`src/rtl/fft_iter_pkg.sv`:
```
// Shared definitions for the iterative FFT layer sequencer: state encoding
// and the slot-count helpers derived from the butterfly counter width.
package fft_iter_pkg;

    typedef enum logic [1:0] {
        IDLE     = 2'd0,
        RUN      = 2'd1,
        LAYER_SW = 2'd2,
        FIN      = 2'd3
    } seq_state_t;

    // Butterflies issued per layer (N/2).
    function automatic int nbut(input int butt_wl);
        return 1 << butt_wl;
    endfunction

    // Slots per layer: every butterfly plus the drain slots that let the
    // last results reach the work RAM before the layer switch.
    function automatic int slots(input int butt_wl, input int pipe_slots);
        return nbut(butt_wl) + pipe_slots;
    endfunction

endpackage

```
`src/rtl/fft_slot_timer.sv`:
```
// Phase/slot counter pair for the layer sequencer. Phase walks through one
// butterfly slot, slot walks through one layer; both freeze while en is low.
module fft_slot_timer #(
    parameter int PhWL       = 3,
    parameter int SlotWL     = 5,
    parameter int BUT_PERIOD = 4,
    parameter int SLOTS      = 18
) (
    input  logic              clk,
    input  logic              rst_n,
    input  logic              en,
    input  logic              clr,
    input  logic              run,
    output logic [PhWL-1:0]   phase,
    output logic [SlotWL-1:0] slot,
    output logic              phase_last,
    output logic              slot_last
);

    assign phase_last = (phase == PhWL'(BUT_PERIOD - 1));
    assign slot_last  = (slot == SlotWL'(SLOTS - 1));

    // Advance phase every running cycle; step slot when the phase wraps, and
    // wrap slot after the last slot so a fresh layer starts from zero.
    always_ff @(posedge clk or negedge rst_n) begin
        if (!rst_n) begin
            phase <= '0;
            slot  <= '0;
        end else if (en) begin
            if (clr) begin
                phase <= '0;
                slot  <= '0;
            end else if (run) begin
                if (phase_last) begin
                    phase <= '0;
                    slot  <= slot_last ? '0 : slot + SlotWL'(1);
                end else begin
                    phase <= phase + PhWL'(1);
                end
            end
        end
    end

endmodule

```
`src/rtl/fft_iter_layer_sequencer.sv`:
```
// Cycle-level scheduler for the in-place iterative radix-2 FFT core. Issues
// one butterfly per slot, drains the butterfly pipeline at the end of each
// layer, then switches layer; reports BUSY/DONE and honours EN and ABORT.
module fft_iter_layer_sequencer
    import fft_iter_pkg::*;
#(
    parameter int LAYERS     = 5,
    parameter int LayWL      = 4,
    parameter int ButtWL     = 4,
    parameter int BUT_PERIOD = 4,
    parameter int PIPE_SLOTS = 2,
    parameter int PhWL       = 3
) (
    input  logic             CLK,
    input  logic             RST,
    input  logic             EN,
    input  logic             START,
    input  logic             ABORT,
    output logic             BUT_STROB,
    output logic             ADDR_EN,
    output logic             LAY_EN,
    output logic             Wr,
    output logic             FIRST,
    output logic             BUSY,
    output logic             DONE,
    output logic [LayWL-1:0] LAYER
);

    localparam int N_BUT   = nbut(ButtWL);
    localparam int N_SLOTS = slots(ButtWL, PIPE_SLOTS);
    localparam int SlotWL  = $clog2(N_SLOTS);

    seq_state_t        state_q;
    seq_state_t        state_d;
    logic [LayWL-1:0]  layer;
    logic [PhWL-1:0]   phase;
    logic [SlotWL-1:0] slot;
    logic              phase_last;
    logic              slot_last;
    logic              timer_clr;
    logic              timer_run;
    logic              layer_clr;
    logic              layer_inc;

    fft_slot_timer #(
        .PhWL       (PhWL),
        .SlotWL     (SlotWL),
        .BUT_PERIOD (BUT_PERIOD),
        .SLOTS      (N_SLOTS)
    ) u_timer (
        .clk        (CLK),
        .rst_n      (RST),
        .en         (EN),
        .clr        (timer_clr),
        .run        (timer_run),
        .phase      (phase),
        .slot       (slot),
        .phase_last (phase_last),
        .slot_last  (slot_last)
    );

    // State register; EN low is folded into the next-state logic as a hold.
    always_ff @(posedge CLK or negedge RST) begin
        if (!RST) begin
            state_q <= IDLE;
        end else begin
            state_q <= state_d;
        end
    end

    // Layer index: cleared on a new transform or abort, kept after FIN so the
    // host can still read the final layer while idle.
    always_ff @(posedge CLK or negedge RST) begin
        if (!RST) begin
            layer <= '0;
        end else if (layer_clr) begin
            layer <= '0;
        end else if (layer_inc) begin
            layer <= layer + LayWL'(1);
        end
    end

    // Next-state and strobe decode. ABORT outranks everything; with EN low the
    // state holds and every pulse is suppressed, so the same cycle replays on
    // resume.
    always_comb begin
        state_d   = state_q;
        timer_clr = 1'b0;
        timer_run = 1'b0;
        layer_clr = 1'b0;
        layer_inc = 1'b0;
        BUT_STROB = 1'b0;
        ADDR_EN   = 1'b0;
        LAY_EN    = 1'b0;
        Wr        = 1'b0;
        DONE      = 1'b0;
        if (EN && ABORT) begin
            state_d   = IDLE;
            timer_clr = 1'b1;
            layer_clr = 1'b1;
        end else if (EN) begin
            case (state_q)
                IDLE: begin
                    if (START) begin
                        state_d   = RUN;
                        timer_clr = 1'b1;
                        layer_clr = 1'b1;
                    end
                end
                RUN: begin
                    timer_run = 1'b1;
                    // Phase 0 writes back the butterfly issued PIPE_SLOTS ago.
                    Wr        = (phase == '0) && (slot >= SlotWL'(PIPE_SLOTS));
                    BUT_STROB = phase_last;
                    // Drain slots advance the pipeline but issue no new address.
                    ADDR_EN   = phase_last && (slot < SlotWL'(N_BUT));
                    if (phase_last && slot_last) begin
                        state_d = (layer < LayWL'(LAYERS - 1)) ? LAYER_SW : FIN;
                    end
                end
                LAYER_SW: begin
                    LAY_EN    = 1'b1;
                    layer_inc = 1'b1;
                    timer_clr = 1'b1;
                    state_d   = RUN;
                end
                FIN: begin
                    DONE    = 1'b1;
                    state_d = IDLE;
                end
                default: begin
                    state_d = IDLE;
                end
            endcase
        end
    end

    assign FIRST = (state_q == RUN) && (layer == '0);
    assign BUSY  = (state_q != IDLE);
    assign LAYER = layer;

endmodule

```
`config.mk`:
```
export PLATFORM = asap7
export DESIGN_NAME = fft_iter_layer_sequencer
export DESIGN_NICKNAME = d
export VERILOG_FILES = /design/src/rtl/fft_iter_pkg.sv /design/src/rtl/fft_slot_timer.sv /design/src/rtl/fft_iter_layer_sequencer.sv
export SDC_FILE = /design/constraint.sdc
export NUM_CORES = 1
export LEC_CHECK = 0
export BUFFER_PORTS_ARGS = -buffer_cell BUFx2_ASAP7_75t_R
export CAP_MARGIN = 20
export CELL_PAD_IN_SITES_DETAIL_PLACEMENT = 0
export CELL_PAD_IN_SITES_GLOBAL_PLACEMENT = 1
export CORE_ASPECT_RATIO = 1.5
export CORE_MARGIN = 1
export CORE_UTILIZATION = 40
export CORNER = WC
export DETAILED_ROUTE_END_ITERATION = 16
export GPL_ROUTABILITY_DRIVEN = 1
export PLACE_DENSITY_LB_ADDON = 0.2
export SLEW_MARGIN = 20
export SYNTH_ARGS = -nofsm -noshare
export SYNTH_HDL_FRONTEND = slang
export SYNTH_SLANG_ARGS = --single-unit
```
`constraint.sdc`:
```
# times in ps, capacitances in fF
create_clock -name CLK -period 970 [get_ports CLK]
set_clock_uncertainty 20 [all_clocks]
set_input_delay 194 -clock CLK [delete_from_list [all_inputs] [get_ports CLK]]
set_output_delay 194 -clock CLK [all_outputs]
set_load 2 [all_outputs]
```
* Word-level counts from Yosys, hierarchy flattened
Index checks and enable logic that the tools add are counted.
** Word-level totals
- Bits in registers :: 14
- Input bits :: 5
** Operators by class
- $add $sub $neg :: 3
- Magnitude comparators :: 3
- Equality and inequality tests :: 7
- Mux-type cells :: 40
- Reductions and logical operators :: 16
** Operators by type and width (count)
- $mux 1 :: 25
- $mux 5 :: 4
- $reduce_bool 2->1 :: 5
- $mux 3 :: 3
- $mux 2 :: 4
- $mux 4 :: 2
- $pmux 2 s4 :: 1
- $ne 3x3->1 const B :: 2
- $reduce_and 3->1 :: 2
- $add 5x1->5 const B :: 1
- $eq 5x5->1 const B :: 1
- $ge 5x2->1 const B :: 1
- $logic_and 1x1->1 :: 5
- $lt 5x5->1 const B :: 1
- $add 4x1->4 const B :: 1
- $eq 2x2->1 const B :: 2
- $logic_not 4->1 :: 1
- $lt 4x3->1 const B :: 1
- $add 3x1->3 const B :: 1
- $eq 3x2->1 const B :: 1
- $logic_not 3->1 :: 1
- $eq 2x1->1 const B :: 1
- $logic_not 2->1 :: 1
- $pmux 1 s2 :: 1
- $reduce_and 2->1 :: 1

* Logic depth before layout (Yosys ltp)
Gate-level depths: netlist of run 1.
- Depth in word-level cells :: 6
- Mapped depth :: 5
- Gate-level depth less buffers :: 4

* Cells and area by module
From an unflattened synthesis of run 1, not the netlist that was laid out.
** Second synthesis, totals
- Cells, all modules :: 115
- Area, all modules :: 14.420 um^2
** By module, submodules not included
- fft_slot_timer :: times used 1, cells each 58, area an instance 7.669 um^2, sequential area each 3.033 um^2
- fft_iter_layer_sequencer :: times used 1, cells each 57, area an instance 6.751 um^2, sequential area each 2.274 um^2

* Least setup slack after synthesis of run 1
Ideal clock, no wire load.
- Kind :: input to output
- From :: input ABORT
- To :: output Wr
- Arrival :: 374.0 ps
- Required time :: 756.0 ps
- Slack :: 382.0 ps
- Cell stages on the path :: 5
- Cell sequence :: BUFx2 -> NAND2x1 -> AND4x2 -> OA211x2 -> BUFx2
** Between the ends
- Longest elaborated chain between the ends :: 2
** RTL lines
- from (decl) :: RTL line fft_iter_layer_sequencer.sv:18 : input logic ABORT,
- $logic_and 1x1->1 :: RTL line fft_iter_layer_sequencer.sv:97 : if (EN && ABORT) begin
- $mux 1 :: RTL line fft_iter_layer_sequencer.sv:97
- to (decl) :: RTL line fft_iter_layer_sequencer.sv:22 : output logic Wr,
No other way between the ends.

* Worst setup path after layout of run 1
- From :: input EN
- To :: output ADDR_EN
** Between the ends
- Longest elaborated chain between the ends :: 2
- Elaborated cells between the ends (all ways) :: 3
- Classes of those cells :: mux (2); reduce/logical (1)
** RTL lines
- from (decl) :: RTL line fft_iter_layer_sequencer.sv:16 : input logic EN,
- $mux 1 or $logic_and 1x1->1 (tied branches) :: RTL line fft_iter_layer_sequencer.sv:101, fft_iter_layer_sequencer.sv:97
- $mux 1 (*) :: RTL line fft_iter_layer_sequencer.sv:97
- to (decl) :: RTL line fft_iter_layer_sequencer.sv:20 : output logic ADDR_EN,
Mark *: on every way between the ends. The rest lies on a longest branch, timed or not.

==> results.yml, run 1 <==
sta:
  finalSetupViolCount: 0
  rsz0062_at_grt: "false"
  hold_viol: 0
  post-route-period-util_pct: 66.9
  clock.fmax_mhz: 1540
  slew_violations: 0
  worst_pin_slew_ps: 144
  post-route-min-period_ps: 649
  final.setup.tns_ps: 0
  max_slew_margin_pct: 55.1
drt:
  wl_um: 274
  drt_iter0_drc: 23
  avgRoutedWirePerCell_um: 1.50
  drtAntennaViolNets: 0
  drc: 0
  dr.pass1.iters: 2
  vias: 1049
  vias_per_cell: 5.73
critical_path:
  critPathCaptureType: "primary output"
  worst_path_dominant_cell_family: "simple AND/OR/NAND/NOR gates"
  cp_max_fo: 8
  crit_path_top_delay_cell: "AND4x2"
  cp.arrival_ps: 435
  path_cells: "BUFx2 -> AND2x2 -> AND4x2 -> AND3x1 -> BUFx2"
  cpMostUsedCell: "BUFx2"
  start_kind: "primary input"
  cp.buffers_inverters: 2
  critPathKind: "primary input to primary output"
  max_stage_delay_ps: 73
  critPathRequiredTime_ps: 756
logic_synthesis:
  yosys.area_share.simple_pct: 30.5
  synth_xor_area_share_pct: 4.52
  synthCells: 107
  synth_compound_area_share_pct: 17.7
  syn_area_sq_um: 14.2
  ys_seq_area_share_pct: 37.4
  synth_comb_area_leader: "simple AND/OR/NAND/NOR gates"
  avgSynthCellArea_sq_um: 0.133
  synth-adder-area-share_pct: 0
  ys_seq_elements: 14
  synth_cell_types: 32
  yosys_warnings: 1
die:
  core_sq_um: 33.7
  num_io_pins: 16
  initial_core_util_pct: 42.0
  dieArea_sq_um: 63.8
  num_rows: 26
  die_w_um: 6.86
  die_h_um: 9.29
finish:
  final_area_sq_um: 17.1
  antenna_cells: 0
  final_common_cell: "BUFx2"
  fillerInstances: 209
  nets: 137
  mostFrequentLayoutCells: "BUFx2 (18), DFFASRHQNx1 (14), TIEHIx1 (14), INVx1 (12), AND2x2 (8)"
  drive_gt1_share_pct: 36.6
  syn2layout_area_growth_pct: 20.4
status:
  outcome: "completed"
pwr:
  power_leakage_nw: 182
  power_density_mw_per_mm2: 1960
  ir_drop_mv: 0.928
placement:
  dpl.hpwl_um: 220
  gp_congestion: 0.524
  port_buffers: 15
  dpl_cell_area_sq_um: 16.7
clocking:
  h-tree-depth: 1
  cts_tree: "built"
  cts-hold-fix-buffers: 0
  cts.sinks: 14
  post_cts_resized: 0
  numCtsBuffers: 3
  postCtsSetupBuffers: 0
  clkLatencyLatePin_ps: 62
  cts-root-buf: "BUFx2"
  clkTransAtPathRegs_ps: 39
  cts_buffer_depth: 2
global_route:
  grt_max_degree: 15
  track_usage_pct: 5.54
  grt_pass1_vias: 1000
  grt_pass1_wl_um: 464
  grt-ovfl-total: 0
min_path:
  hold_path_class: "register to register"
job:
  max-cap-violations: 0
worst register-to-register path, delay by kind of cell (launching register included):
kind | cells | stage delay, ps
buf+inv | 1 | 58
flops | 1 | 149
simple gates | 3 | 201
cells in the mapped netlist (all sizes together):
| master | instances | share of area (%) |
|---|---|---|
| NOR2 | 4 | 2.5 |
| DFFASRHQN | 14 | 37 |
| AND2 | 8 | 4.9 |
| OA211 | 3 | 2.5 |
| AOI21 | 2 | 1.6 |
| AND5 | 1 | 0.82 |
| NAND2 | 4 | 2.5 |
| OA21 | 4 | 2.9 |
| XNOR2 | 3 | 3.4 |
| INV | 14 | 4.7 |
| AO31 | 1 | 1.6 |
| OR2 | 2 | 1.2 |
| AOI22 | 2 | 2.1 |
| OR4 | 4 | 3.0 |
| XOR2 | 1 | 1.1 |
| AND3 | 8 | 5.1 |
| OR3 | 5 | 3.1 |
| NAND3 | 1 | 1.1 |
| OAI21 | 5 | 4.1 |
| BUF | 8 | 4.8 |
| TIEHI | 1 | 0.31 |
| AND4 | 5 | 3.8 |
| OR5 | 3 | 2.5 |
| AO21 | 3 | 1.8 |
| AO221 | 1 | 1.0 |
where the power goes:
group	internal, mW	switching [mW]
clock	0.00518	0.00428
combinational	0.00621	0.00471
sequential	0.0102	0.00263
state kept, by name (all words and copies together) (netlist names):
| signal | flops |
|---|---|
| u_timer.slot | 5 |
| LAYER | 4 |
| state_q | 2 |
| u_timer.phase | 3 |
per-stage QoR:
| stage | power [mW] | worst slack [ps] | cells | util (%) | hold slack (ps) |
|---|---|---|---|---|---|
| floorplan | 0.0225 | 382 | 120 | - | 88.4 |
| finish | 0.0334 | 321 | 183 | 50.6 | 96.0 |
| global placement | 0.0242 | 324 | 179 | 49.4 | 95.1 |
| detailed placement | 0.0242 | 321 | 179 | 49.4 | 96.4 |
| CTS | 0.0336 | 321 | 183 | 50.6 | 95.9 |
| global route | 0.0347 | 315 | 183 | 50.6 | 100 |
layer usage:
| layer | track usage, % | routed length [um] |
|---|---|---|
| M7 | 0 | 0 |
| M3 | 12.1 | 147 |
| M6 | 0 | 0 |
| M5 | 1.61 | 6 |
| M4 | 1.84 | 20 |
| M2 | 11.1 | 100 |
worst paths after layout:
kind	start	end	depth (start not counted)	slack, ps
min in group asynchronous	RST	LAYER[1]	1	112
worst min register to register	LAYER[3]	LAYER[3]	2	96
worst max-delay path	EN	ADDR_EN	5	321
max in group asynchronous	RST	u_timer.phase[1]	1	788
worst max register to register	state_q[1]	u_timer.slot[3]	4	541
worst min-delay path	LAYER[3]	LAYER[3]	2	96
kinds of logic after synthesis:
logic type	after synthesis
other cells	1
flops	14
xor+xnor	4
simple gates	45
buf+inv	22
compound gates	21
cell type report:
cell class | instances | area, sq um | area share [%]
inverters | 14 | 0.671 | 3.93
tie cells | 14 | 0.612 | 3.59
well taps | 52 | 1.52 | 8.88
clock buffers | 4 | 0.394 | 2.31
repair buffers | 15 | 1.09 | 6.40
flip-flops and latches | 14 | 5.31 | 31.1
multi-input cells | 70 | 7.48 | 43.8
Note: power is estimated with default switching activity, not from simulation.
==> inputs of run 2 (changes only) <==
Clock period 970 ps to 550 ps, I/O delays scaled along.
==> results.yml, run 2 (synthesis gave the netlist of run 1 again) <==
status:
  outcome: "completed"
placement:
  dpl.hpwl_um: 213
  dpl_cell_area_sq_um: 16.8
  gp_congestion: 0.525
  dpl_worst_slack_ps: 70.9
  port_buffers: 15
  dp.cells: 181
finish:
  regArea_sq_um: 5.31
  largest_register_ffs: 5
  finalNonFillerCells: 185
  final_common_cell: "BUFx2"
  top_register: "u_timer.slot"
  multi_input_area_sq_um: 7.48
  antenna_cells: 0
  syn2layout_area_growth_pct: 21.4
  drive_gt1_share_pct: 37.6
  mostFrequentLayoutCells: "BUFx2 (20), DFFASRHQNx1 (14), TIEHIx1 (14), INVx1 (12), AND2x2 (8)"
  fillerInstances: 205
  final_area_sq_um: 17.2
  nets: 139
pwr:
  power_density_mw_per_mm2: 3450
  combPwrFrac_pct: 35.2
  ir_drop_mv: 1.22
  power_leakage_nw: 185
  clockPowerShare_pct: 28.4
  p_switching_mw: 0.0208
  pwr-share-seq_pct: 36.4
  switching_share_pct: 35.0
  intPower_mw: 0.0384
  fin_total_pwr_mw: 0.0594
critical_path:
  critPathCaptureType: "primary output"
  crit_path_top_delay_cell: "DFFASRHQNx1"
  cpMostUsedCell: "BUFx2"
  start_kind: "register"
  path_cells: "BUFx2 -> OR3x1 -> NOR2x1 -> BUFx2"
  r2r_slack_ps: 153
  cp.arrival_ps: 370
  max_stage_delay_ps: 132
  cp_max_fo: 6
  critPathKind: "register to primary output"
  critPathRequiredTime_ps: 420
min_path:
  hold_path_class: "primary input to asynchronous set/reset pin"
sta:
  finalSetupViolCount: 0
  worst_pin_slew_ps: 115
  max_slew_margin_pct: 64.2
  hold_viol: 0
  slew_violations: 0
  setup_ws_ps: 49.6
  rsz0062_at_grt: "false"
  clock.fmax_mhz: 2000
  post-route-period-util_pct: 91.0
  post-route-min-period_ps: 500
  final.setup.tns_ps: 0
global_route:
  track_usage_pct: 5.48
  grt_pass1_wl_um: 463
  busiest_layer: "M3"
  grt-ovfl-total: 0
  grt_pass1_vias: 998
  m2_usage_pct: 10.7
  gr-usage-m4_pct: 1.71
  grt_max_degree: 15
  grt_use_m3_pct: 12.2
die:
  initial_core_util_pct: 42.0
  num_rows: 26
  die_h_um: 9.29
  die_w_um: 6.86
  core_sq_um: 33.7
  num_io_pins: 16
  dieArea_sq_um: 63.8
drt:
  drc: 0
  vias_per_cell: 5.67
  drt_iter0_drc: 10
  vias: 1049
  dr.pass1.iters: 2
  wl_um: 269
  avgRoutedWirePerCell_um: 1.45
  drtAntennaViolNets: 0
clocking:
  clkTransAtPathRegs_ps: 40
  clkLatencyLatePin_ps: 62
  cts-hold-fix-buffers: 0
  cts_tree: "built"
  numCtsBuffers: 3
  postCtsSetupBuffers: 0
  cts_buffer_depth: 2
  cts.sinks: 14
  h-tree-depth: 1
  cts-root-buf: "BUFx2"
  post_cts_resized: 0
job:
  max-cap-violations: 0
==> run 2: final timing paths <==
path | startpoint | end | cells past startpoint
min | RST | state_q[1] | 1
max | state_q[1] | LAY_EN | 4
max reg2reg | u_timer.phase[0] | u_timer.slot[3] | 4
min reg2reg | LAYER[0] | LAYER[1] | 2
min in group CLK | EN | state_q[1] | 2
max in group asynchronous | RST | u_timer.slot[3] | 1
==> run 2: final cells by class <==
cell class                      instances  share of cell area (%)
Inverter                               14                    3.89
Multi-Input combinational cell         70                    43.4
Clock buffer                            4                    2.29
Tap cell                               52                    8.81
Sequential cell                        14                    30.8
Tie cell                               14                    3.56
Timing Repair Buffer                   17                    7.20
==> run 2: per-layer routing <==
layer,routed length [um],share of wire [%]
M3,147,55
M2,94,35
M5,4,1.5
M4,22,8.2
M6,0,0
M7,0,0
==> run 2: metrics by stage <==
step                hold WS [ps]  utilization [%]
floorplan                   61.8                -
global placement            94.8             49.9
detailed placement          94.6             49.9
CTS                         27.4             51.0
global route                26.0             51.0
finish                      27.2             51.0
==> run 2: worst max-delay path: cells and delay by family (launching register included) <==
family                 cells  cell delay (ps)
flip-flops                 1              132
buffers and inverters      2               93
AND/OR/NAND/NOR            2               81
==> run 2: power groups by stage <==
stage	Clock, mW	Sequential [mW]	Combinational (mW)
final	0.0169	0.0216	0.0209
after global routing	0.0179	0.0219	0.0221
after CTS	0.0173	0.0216	0.0211
after detailed placement	0	0.0221	0.0211
after global placement	0	0.0220	0.0209
after floorplan	0	0.0213	0.0182
==> inputs of run 3 (changes only) <==
==> constraint.sdc (replaced) <==
# times in ps, capacitances in fF
create_clock -name CLK -period 550 [get_ports CLK]
set_clock_uncertainty 20 [all_clocks]
set_input_delay 0 -clock CLK [delete_from_list [all_inputs] [get_ports CLK]]
set_output_delay 0 -clock CLK [all_outputs]
set_load 2 [all_outputs]
==> results.yml, run 3 (synthesis gave the netlist of run 1 again) <==
global_route:
  grt-ovfl-total: 0
  grt_max_degree: 15
  track_usage_pct: 5.50
  grt_pass1_wl_um: 461
  grt_pass1_vias: 997
status:
  violations: "negative hold slack"
  outcome: "finished with violations"
sta:
  hold-worst-slack_ps: -1.33
  rsz0062_at_grt: "false"
  max_slew_margin_pct: 59.0
  post-route-period-util_pct: 78.3
  finalSetupViolCount: 0
  hold_viol: 1
  final.setup.tns_ps: 0
  post-route-min-period_ps: 431
  slew_violations: 0
  setup_ws_ps: 119
  clock.fmax_mhz: 2320
  worst_pin_slew_ps: 131
drt:
  drtAntennaViolNets: 0
  drc: 0
  vias_per_cell: 5.66
  dr.pass1.iters: 3
  vias: 1081
  drt_iter0_drc: 30
  wl_um: 271
  avgRoutedWirePerCell_um: 1.42
die:
  initial_core_util_pct: 42.0
  num_io_pins: 16
  dieArea_sq_um: 63.8
  num_rows: 26
  die_w_um: 6.86
  die_h_um: 9.29
  core_sq_um: 33.7
clocking:
  numCtsBuffers: 3
  clkLatencyLatePin_ps: 63
  clkTransAtPathRegs_ps: 42
  h-tree-depth: 1
  cts_buffer_depth: 2
  cts-root-buf: "BUFx2"
  cts_tree: "built"
  post_cts_resized: 0
  cts.sinks: 14
finish:
  drive_gt1_share_pct: 40.3
  syn2layout_area_growth_pct: 24.5
  fillerInstances: 202
  final_common_cell: "BUFx2"
  top_register: "u_timer.slot"
  largest_register_ffs: 5
  utilization_pct: 52.3
  antenna_cells: 0
  mostFrequentLayoutCells: "BUFx2 (26), DFFASRHQNx1 (14), TIEHIx1 (14), INVx1 (12), AND2x2 (8)"
  multi_input_area_sq_um: 7.48
  regArea_sq_um: 5.31
  nets: 145
min_path:
  hp-start: "ABORT"
  hold_depth: 5
  hold_path_class: "primary input to register"
critical_path:
  critPathCaptureType: "primary output"
  worstReg2RegStart: "state_q[1]"
  rr_worst_depth: 4
  cp.arrival_ps: 411
  cp_max_fo: 9
  critPathRequiredTime_ps: 530
  start_kind: "register"
  critPathKind: "register to primary output"
  crit_start: "state_q[0]"
job:
  max-cap-violations: 0
placement:
  gp_congestion: 0.502
  port_buffers: 15
  dpl_worst_slack_ps: 140
  dpl.hpwl_um: 214
pwr:
  power_leakage_nw: 191
  ir_drop_mv: 1.26
  fin_total_pwr_mw: 0.0597
  power_density_mw_per_mm2: 3380
[run 3: layout make-up]
| class | instances | area share, % |
|---|---|---|
| multi-input combinational | 70 | 42.4 |
| sequential | 14 | 30.1 |
| timing repair buffer | 23 | 9.50 |
| tap | 52 | 8.59 |
| inverter | 14 | 3.80 |
| tie | 14 | 3.47 |
| clock buffer | 4 | 2.23 |
[run 3: worst paths after layout]
kind	endpoint	slack (ps)
setup / recovery	ADDR_EN	119
hold / removal	LAYER[2]	-1
setup reg to reg	u_timer.slot[3]	131
hold reg to reg	LAYER[2]	94
max in group asynchronous	LAYER[3]	469
min in group asynchronous	state_q[0]	6
[run 3: timing repair]
item	in CTS	in global routing
setup buffers	0	0
endpoints found under the hold margin	20	0
hold buffers	8	0
[run 3: per-stage QoR]
| step | area, sq um | std cells |
|---|---|---|
| after global placement | 16.7 | 179 |
| after floorplan | 14.8 | 120 |
| final | 17.7 | 191 |
| after global routing | 17.7 | 191 |
| after detailed placement | 16.7 | 179 |
| after CTS | 17.7 | 191 |
[run 3: power breakdown]
| group | internal, mW | leakage [nW] | switching [mW] |
|---|---|---|---|
| Clock | 0.00913 | 6.13 | 0.00782 |
| Combinational | 0.0114 | 159 | 0.00860 |
| Sequential | 0.0181 | 26.4 | 0.00444 |
| Total | 0.0386 | 191 | 0.0209 |
[run 3: worst max-delay path: stages, from the launching register on]
cell	delay, ps
DFFASRHQNx1	145
INVx2	44
AND4x2	81
AND3x1	43
BUFx2	32
[run 3: per-layer routing]
metal	share of wire [%]	vias to the layer above	wire length (um)	track usage, %
M3	54	48	147	11.9
M4	6.6	7	18	1.71
M2	37	606	99	11.3
M1	-	420	-	-
M7	0	-	0	0
M5	1.8	0	5	1.61
M6	0	0	0	0
